File: src/rtl/seq_datapath_pkg.sv
// Shared encodings for the self-sequencing datapath: opcodes, ALU and shift
// operations, FSM states and status-bit positions.
package seq_datapath_pkg;

    localparam logic [1:0] OP_MOVI = 2'b00;
    localparam logic [1:0] OP_MOV  = 2'b01;
    localparam logic [1:0] OP_ALU  = 2'b10;
    localparam logic [1:0] OP_CMP  = 2'b11;

    localparam logic [1:0] ALU_ADD  = 2'b00;
    localparam logic [1:0] ALU_SUB  = 2'b01;
    localparam logic [1:0] ALU_AND  = 2'b10;
    localparam logic [1:0] ALU_NOTB = 2'b11;

    localparam logic [1:0] SH_NONE = 2'b00;
    localparam logic [1:0] SH_LSL  = 2'b01;
    localparam logic [1:0] SH_LSR  = 2'b10;
    localparam logic [1:0] SH_ASR  = 2'b11;

    localparam logic [2:0] ST_IDLE = 3'd0;
    localparam logic [2:0] ST_RD_A = 3'd1;
    localparam logic [2:0] ST_RD_B = 3'd2;
    localparam logic [2:0] ST_EXEC = 3'd3;
    localparam logic [2:0] ST_WB   = 3'd4;

    localparam int STAT_Z = 2;
    localparam int STAT_N = 1;
    localparam int STAT_V = 0;

endpackage

File: src/rtl/seq_datapath_regfile.sv
// Register file: one synchronous write port, combinational operand and debug
// read ports, every entry cleared by the asynchronous active-low reset.
module regfile_p
    import seq_datapath_pkg::*;
#(
    parameter int WIDTH = 16,
    parameter int NREG  = 8
) (
    input  logic                     clk,
    input  logic                     reset,
    input  logic                     we,
    input  logic [$clog2(NREG)-1:0]  waddr,
    input  logic [WIDTH-1:0]         wdata,
    input  logic [$clog2(NREG)-1:0]  raddr,
    output logic [WIDTH-1:0]         rdata,
    input  logic [$clog2(NREG)-1:0]  dbg_addr,
    output logic [WIDTH-1:0]         dbg_data
);

    localparam int RW = $clog2(NREG);

    logic [WIDTH-1:0] regs [NREG];

    // Registers are discrete flops: the reset must clear every entry at once.
    generate
        for (genvar gi = 0; gi < NREG; gi++) begin : g_reg
            logic [WIDTH-1:0] q_reg;

            always_ff @(posedge clk or negedge reset) begin
                if (!reset) begin
                    q_reg <= '0;
                end else if (we && (waddr == RW'(gi))) begin
                    q_reg <= wdata;
                end
            end

            assign regs[gi] = q_reg;
        end
    endgenerate

    assign rdata    = regs[raddr];
    assign dbg_data = regs[dbg_addr];

endmodule

File: src/rtl/seq_datapath.sv
// Self-sequencing datapath: accepts one command over valid/ready, walks it
// through operand read, shift/ALU execute and writeback, then pulses done.
module seq_datapath
    import seq_datapath_pkg::*;
#(
    parameter int WIDTH = 16,
    parameter int NREG  = 8,
    parameter int IMM_W = 8,
    parameter int SHW   = 4
) (
    input  logic                     clk,
    input  logic                     reset,
    input  logic                     cmd_valid,
    output logic                     cmd_ready,
    input  logic [1:0]               cmd_op,
    input  logic [1:0]               cmd_alu,
    input  logic [1:0]               cmd_shop,
    input  logic [SHW-1:0]           cmd_shamt,
    input  logic [$clog2(NREG)-1:0]  cmd_rd,
    input  logic [$clog2(NREG)-1:0]  cmd_rn,
    input  logic [$clog2(NREG)-1:0]  cmd_rm,
    input  logic [IMM_W-1:0]         cmd_imm,
    output logic                     done,
    output logic [WIDTH-1:0]         C,
    output logic [2:0]               stat_out,
    input  logic [$clog2(NREG)-1:0]  dbg_addr,
    output logic [WIDTH-1:0]         dbg_data
);

    localparam int RW = $clog2(NREG);

    logic [2:0]       state_reg;
    logic [1:0]       op_reg;
    logic [1:0]       alu_reg;
    logic [1:0]       shop_reg;
    logic [SHW-1:0]   shamt_reg;
    logic [RW-1:0]    rd_reg;
    logic [RW-1:0]    rn_reg;
    logic [RW-1:0]    rm_reg;
    logic [IMM_W-1:0] imm_reg;
    logic [WIDTH-1:0] a_reg;
    logic [WIDTH-1:0] b_reg;
    logic [WIDTH-1:0] c_reg;
    logic [2:0]       stat_reg;

    logic [WIDTH-1:0] imm_ext;
    logic [WIDTH-1:0] sh_val;
    logic [WIDTH-1:0] alu_res;
    logic [2:0]       alu_flags;
    logic             alu_ovf;
    logic             rf_we;
    logic [WIDTH-1:0] rf_wdata;
    logic [RW-1:0]    rf_raddr;
    logic [WIDTH-1:0] rf_rdata;

    assign cmd_ready = (state_reg == ST_IDLE);
    assign done      = (state_reg == ST_WB);
    assign C         = c_reg;
    assign stat_out  = stat_reg;
    assign imm_ext   = WIDTH'($signed(imm_reg));

    // One shared read port: rn while fetching A, rm otherwise.
    assign rf_raddr = (state_reg == ST_RD_A) ? rn_reg : rm_reg;
    assign rf_we    = (state_reg == ST_WB) && (op_reg != OP_CMP);
    assign rf_wdata = (op_reg == OP_MOVI) ? imm_ext : c_reg;

    regfile_p #(
        .WIDTH (WIDTH),
        .NREG  (NREG)
    ) u_regfile (
        .clk      (clk),
        .reset    (reset),
        .we       (rf_we),
        .waddr    (rd_reg),
        .wdata    (rf_wdata),
        .raddr    (rf_raddr),
        .rdata    (rf_rdata),
        .dbg_addr (dbg_addr),
        .dbg_data (dbg_data)
    );

    // Shift amounts at or beyond WIDTH fall out of the native operators:
    // zero for logical shifts, sign fill for the arithmetic one.
    always_comb begin
        sh_val = b_reg;
        case (shop_reg)
            SH_NONE: sh_val = b_reg;
            SH_LSL:  sh_val = b_reg << shamt_reg;
            SH_LSR:  sh_val = b_reg >> shamt_reg;
            SH_ASR:  sh_val = $unsigned($signed(b_reg) >>> shamt_reg);
            default: sh_val = b_reg;
        endcase
    end

    always_comb begin
        alu_res = '0;
        alu_ovf = 1'b0;
        case (alu_reg)
            ALU_ADD: begin
                alu_res = a_reg + sh_val;
                alu_ovf = (a_reg[WIDTH-1] == sh_val[WIDTH-1]) &&
                          (alu_res[WIDTH-1] != a_reg[WIDTH-1]);
            end
            ALU_SUB: begin
                alu_res = a_reg - sh_val;
                alu_ovf = (a_reg[WIDTH-1] != sh_val[WIDTH-1]) &&
                          (alu_res[WIDTH-1] != a_reg[WIDTH-1]);
            end
            ALU_AND:  alu_res = a_reg & sh_val;
            ALU_NOTB: alu_res = ~sh_val;
            default:  alu_res = '0;
        endcase
        alu_flags         = '0;
        alu_flags[STAT_Z] = (alu_res == '0);
        alu_flags[STAT_N] = alu_res[WIDTH-1];
        alu_flags[STAT_V] = alu_ovf;
    end

    always_ff @(posedge clk or negedge reset) begin
        if (!reset) begin
            state_reg <= ST_IDLE;
            op_reg    <= '0;
            alu_reg   <= '0;
            shop_reg  <= '0;
            shamt_reg <= '0;
            rd_reg    <= '0;
            rn_reg    <= '0;
            rm_reg    <= '0;
            imm_reg   <= '0;
            a_reg     <= '0;
            b_reg     <= '0;
            c_reg     <= '0;
            stat_reg  <= '0;
        end else begin
            case (state_reg)
                ST_IDLE: begin
                    if (cmd_valid) begin
                        op_reg    <= cmd_op;
                        alu_reg   <= cmd_alu;
                        shop_reg  <= cmd_shop;
                        shamt_reg <= cmd_shamt;
                        rd_reg    <= cmd_rd;
                        rn_reg    <= cmd_rn;
                        rm_reg    <= cmd_rm;
                        imm_reg   <= cmd_imm;
                        // MOV never reads A, so the ALU sees a zero operand.
                        if (cmd_op == OP_MOV) begin
                            a_reg <= '0;
                        end
                        case (cmd_op)
                            OP_MOVI: state_reg <= ST_WB;
                            OP_MOV:  state_reg <= ST_RD_B;
                            default: state_reg <= ST_RD_A;
                        endcase
                    end
                end
                ST_RD_A: begin
                    a_reg     <= rf_rdata;
                    state_reg <= ST_RD_B;
                end
                ST_RD_B: begin
                    b_reg     <= rf_rdata;
                    state_reg <= ST_EXEC;
                end
                ST_EXEC: begin
                    if (op_reg == OP_MOV) begin
                        c_reg <= sh_val;
                    end else begin
                        if (op_reg == OP_ALU) begin
                            c_reg <= alu_res;
                        end
                        stat_reg <= alu_flags;
                    end
                    state_reg <= ST_WB;
                end
                ST_WB: begin
                    if (op_reg == OP_MOVI) begin
                        c_reg <= imm_ext;
                    end
                    state_reg <= ST_IDLE;
                end
                default: state_reg <= ST_IDLE;
            endcase
        end
    end

endmodule

File: config.mk
export PLATFORM = asap7
export DESIGN_NAME = seq_datapath
export DESIGN_NICKNAME = d
export VERILOG_FILES = /design/src/rtl/seq_datapath_pkg.sv /design/src/rtl/seq_datapath_regfile.sv /design/src/rtl/seq_datapath.sv
export SDC_FILE = /design/constraint.sdc
export NUM_CORES = 1
export LEC_CHECK = 0
export CAP_MARGIN = 25
export CORE_UTILIZATION = 60
export CORNER = TC
export CTS_CLUSTER_SIZE = 40
export DETAILED_ROUTE_END_ITERATION = 10
export DONT_BUFFER_PORTS = 1
export PLACE_DENSITY = 0.82
export SLEW_MARGIN = 15
export SYNTH_ARGS = -nofsm -noshare
export SYNTH_HDL_FRONTEND = slang
export SYNTH_HIERARCHICAL = 1
export SYNTH_MINIMUM_KEEP_SIZE = 0
export SYNTH_SLANG_ARGS = --single-unit
File: constraint.sdc
# times in ps, capacitances in fF
create_clock -name clk -period 748 [get_ports clk]
set_input_delay 37.4 -clock clk [delete_from_list [all_inputs] [get_ports clk]]
set_output_delay 37.4 -clock clk [all_outputs]
set_load 2 [all_outputs]
==> flow_metrics.tcl <==
set metrics [dict create \
    synth_largest_area_cell "DFFASRHQNx1" \
    post_cts.repair.setup_buffers 0 \
    max-cap-violations 0 \
    synthCells 1936 \
    clkSinkCount 209 \
    largest_register_ff_count 128 \
    rr_worst_depth 16 \
    synthesis.area_um2 247 \
    rsz_0062_raised_after_global_routing "false" \
    yosys.cell_types.count 54 \
    io_pins 70 \
    final_area_um2 266 \
    worst_slew_pin_slew_ps 235 \
    routed_wire_length_per_instance_um 2.74 \
    detail_route.drc_violations 0 \
    cts_htree_levels 1 \
    finalWorstPathRequiredPeriod_ps 676 \
    place_ws_ps 86.2 \
    clock_tree_from_tritoncts "built" \
    antenna_cells_inserted 0 \
    synth.avg_cell_area_um2 0.127 \
    post-synth-top-count-cell "NAND2x1" \
    synth.top_cells.by_count "218 x NAND2x1, 209 x DFFASRHQNx1, 196 x AO21x1" \
    placed_area_um2 248 \
    first_global_vias 17200 \
    die_h_um 22.3 \
    root_buffer "BUFx4" \
    dominantRegCellSynth "DFFASRHQNx1" \
    type_of_the_worst_setup_path "flop to flop" \
    synth-seq-area-share_pct 32.1 \
    path_clk_slew_ps 17 \
    finalNetCount 2215 \
    grt_pass1_wl_mm 9.59 \
    hold_slack_ps 7.22 \
    final.setup_skew_ps 9.34 \
    number_of_filler_cells_placed_in_the_layout 2102 \
    routed-via-count 20200 \
    hpwl_mm 4.42 \
    cp_max_fo 11 \
    yosysWarningCount 33 \
    maximum_number_of_pins_on_one_net_before_global_route_repair 159 \
    report.final.hold_viol_count 0 \
    clk_path_buf_depth 3 \
    cts_buffers 26 \
    vdd.ir_drop.worst_mv 4.59 \
    power_per_cell_area_nw_per_um2 11400 \
    timing.slew.headroom_pct 26.6 \
    areaGrowthSynthToFinish_pct 7.86 \
    max_freq_ghz 1.48 \
    outcome "finished clean" \
    tns_ps 0 \
    clk_latency_ps 102 \
    drt_wl_total_mm 6.42 \
    leakagePower_nw 194 \
    fp.dieArea_um2 496 \
    routed_via_density 8.60 \
    hold_path.class "primary input to flop" \
    core_um2 404 \
    fin_ws_ps 71.9 \
    grt_overflow_total 0 \
    first_iter_violations 703 \
    final_antenna_net_count 0 \
    crit_path_arrival_time_ps 755 \
    period_share_pct 90.4 \
    final_layout_size_suffix_gt1_share_pct 29.8 \
    finalMaxSlewViolations 0 \
    dieWidth_um 22.3 \
    ys_ff_latch 209 \
    cp_required_ps 827 \
    start_kind "flop" \
    setup_violations 0 \
    row_count 74 \
    portBuffers 0 \
    gp_congestion 0.633 \
    dr.pass1.iters 6 \
    netlist_top_cells_area "DFFASRHQNx1 32%, OA211x2 8.7%, NAND2x1 7.7%, AO21x1 7.0%, NOR2x1 5.7%" \
    yosys.area.top_type_share_pct 32.1 \
    postSynth.asyncResetShare_pct 100 \
    min_path_cells 5 \
    floorplan.initialDensity_pct 61.1 \
    layout.core_utilization_pct 65.9 \
    setup.worst_path.end_class "flop" \
    groute.usage.overall_pct 15.0 \
]
[critical path: stages, from the launching register on]
cell,delay (ps)
DFFASRHQNx1,97
INVx1,58
AND2x2,44
AO22x1,29
OR4x1,38
AND3x1,35
FAx1,51
INVx1,15
AO22x1,27
AO33x2,43
OA21x2,34
OA21x2,34
AO221x1,36
OAI21x1,12
AND4x1,32
AND5x1,41
AO32x1,25
[layout by cell type, fill, tap and decap left out, types with 5 or more instances in the layout]
cell type    count
XNOR2x2          7
OR2x2           37
BUFx3           12
NOR2x1         162
OAI21x1         45
AO31x2          13
INVx1          183
TIEHIx1        209
OA21x2          84
AO222x2         11
BUFx2          128
AO21x1         196
NAND2x1        218
AO221x1         18
MAJx2           17
BUFx8           32
OA211x2        184
OR3x1           53
AOI22x1         10
AND4x1          19
AO32x1           9
AOI21x1         47
DFFASRHQNx1    209
AND3x1          50
AND2x4           6
AO22x1          26
AOI211x1         8
AND2x2          69
AO211x2          5
AOI221x1         5
OA31x2           6
OR4x1           55
[final cells by class]
cell class | count | area (µm²) | share of cell area, %
clock inverter | 3 | 0.262 | 0.0987
tie | 209 | 9.14 | 3.44
inverter | 187 | 8.27 | 3.11
tap | 148 | 4.32 | 1.62
clock buffer | 43 | 6.78 | 2.55
multi-input combinational | 1405 | 146 | 54.9
timing repair buffer | 142 | 12.1 | 4.54
sequential | 209 | 79.2 | 29.8
[layer usage]
metal  GRT usage [%]  routed length [µm]  up-vias
M1                 -                   -     7143
M2              35.3                1980    10900
M3              30.2                3120     1946
M4              4.36                1090      185
M5              3.39                 232        2
M6                 0                   1        0
M7                 0                   0        -
[final timing paths]
path | start | endpoint | slack, ps
worst max-delay path | shamt_reg[2]$_DFFE_PN0P_ | stat_out[2]$_DFFE_PN0P_ | 72
worst min-delay path | cmd_alu[0] | alu_reg[0]$_DFFE_PN0P_ | 7
worst max register to register | shamt_reg[2]$_DFFE_PN0P_ | stat_out[2]$_DFFE_PN0P_ | 72
worst min register to register | stat_out[1]$_DFFE_PN0P_ | stat_out[1]$_DFFE_PN0P_ | 73
max in group asynchronous | reset | u_regfile/g_reg[5].q_reg[10]$_DFFE_PN0P_ | 608
min in group asynchronous | reset | a_reg[7]$_DFFE_PN0P_ | 9
[power by group]
group	switching [W]	internal [W]
logic	0.00117	0.000906
clock network	0.000124	0.000172
registers	0.000179	0.000495
total	0.00147	0.00157
[logic make-up after synthesis]
group | after synthesis | share of synthesized area, %
and+or+nand+nor | 697 | 25.8
AOI/OAI and AO/OA | 681 | 31.8
buffers and inverters | 320 | 8.66
DFF | 209 | 32.1
adders and majority gates | 19 | 1.07
xor gates and xnor gates | 8 | 0.520
other | 2 | 0.0355
[timing repair]
action / CTS / global route
hold buffers: 120 / 3
endpoints found under the hold margin: 255 / 4
setup endpoints to repair: 0 / 0
[metrics by stage]
step,power (W),cells
after floorplan,0.00246,2143
after global placement,0.00263,2173
after detailed placement,0.00265,2173
after CTS,0.00299,2339
after global routing,0.00313,2346
final,0.00304,2346
Power figures use the tool's default switching activity.
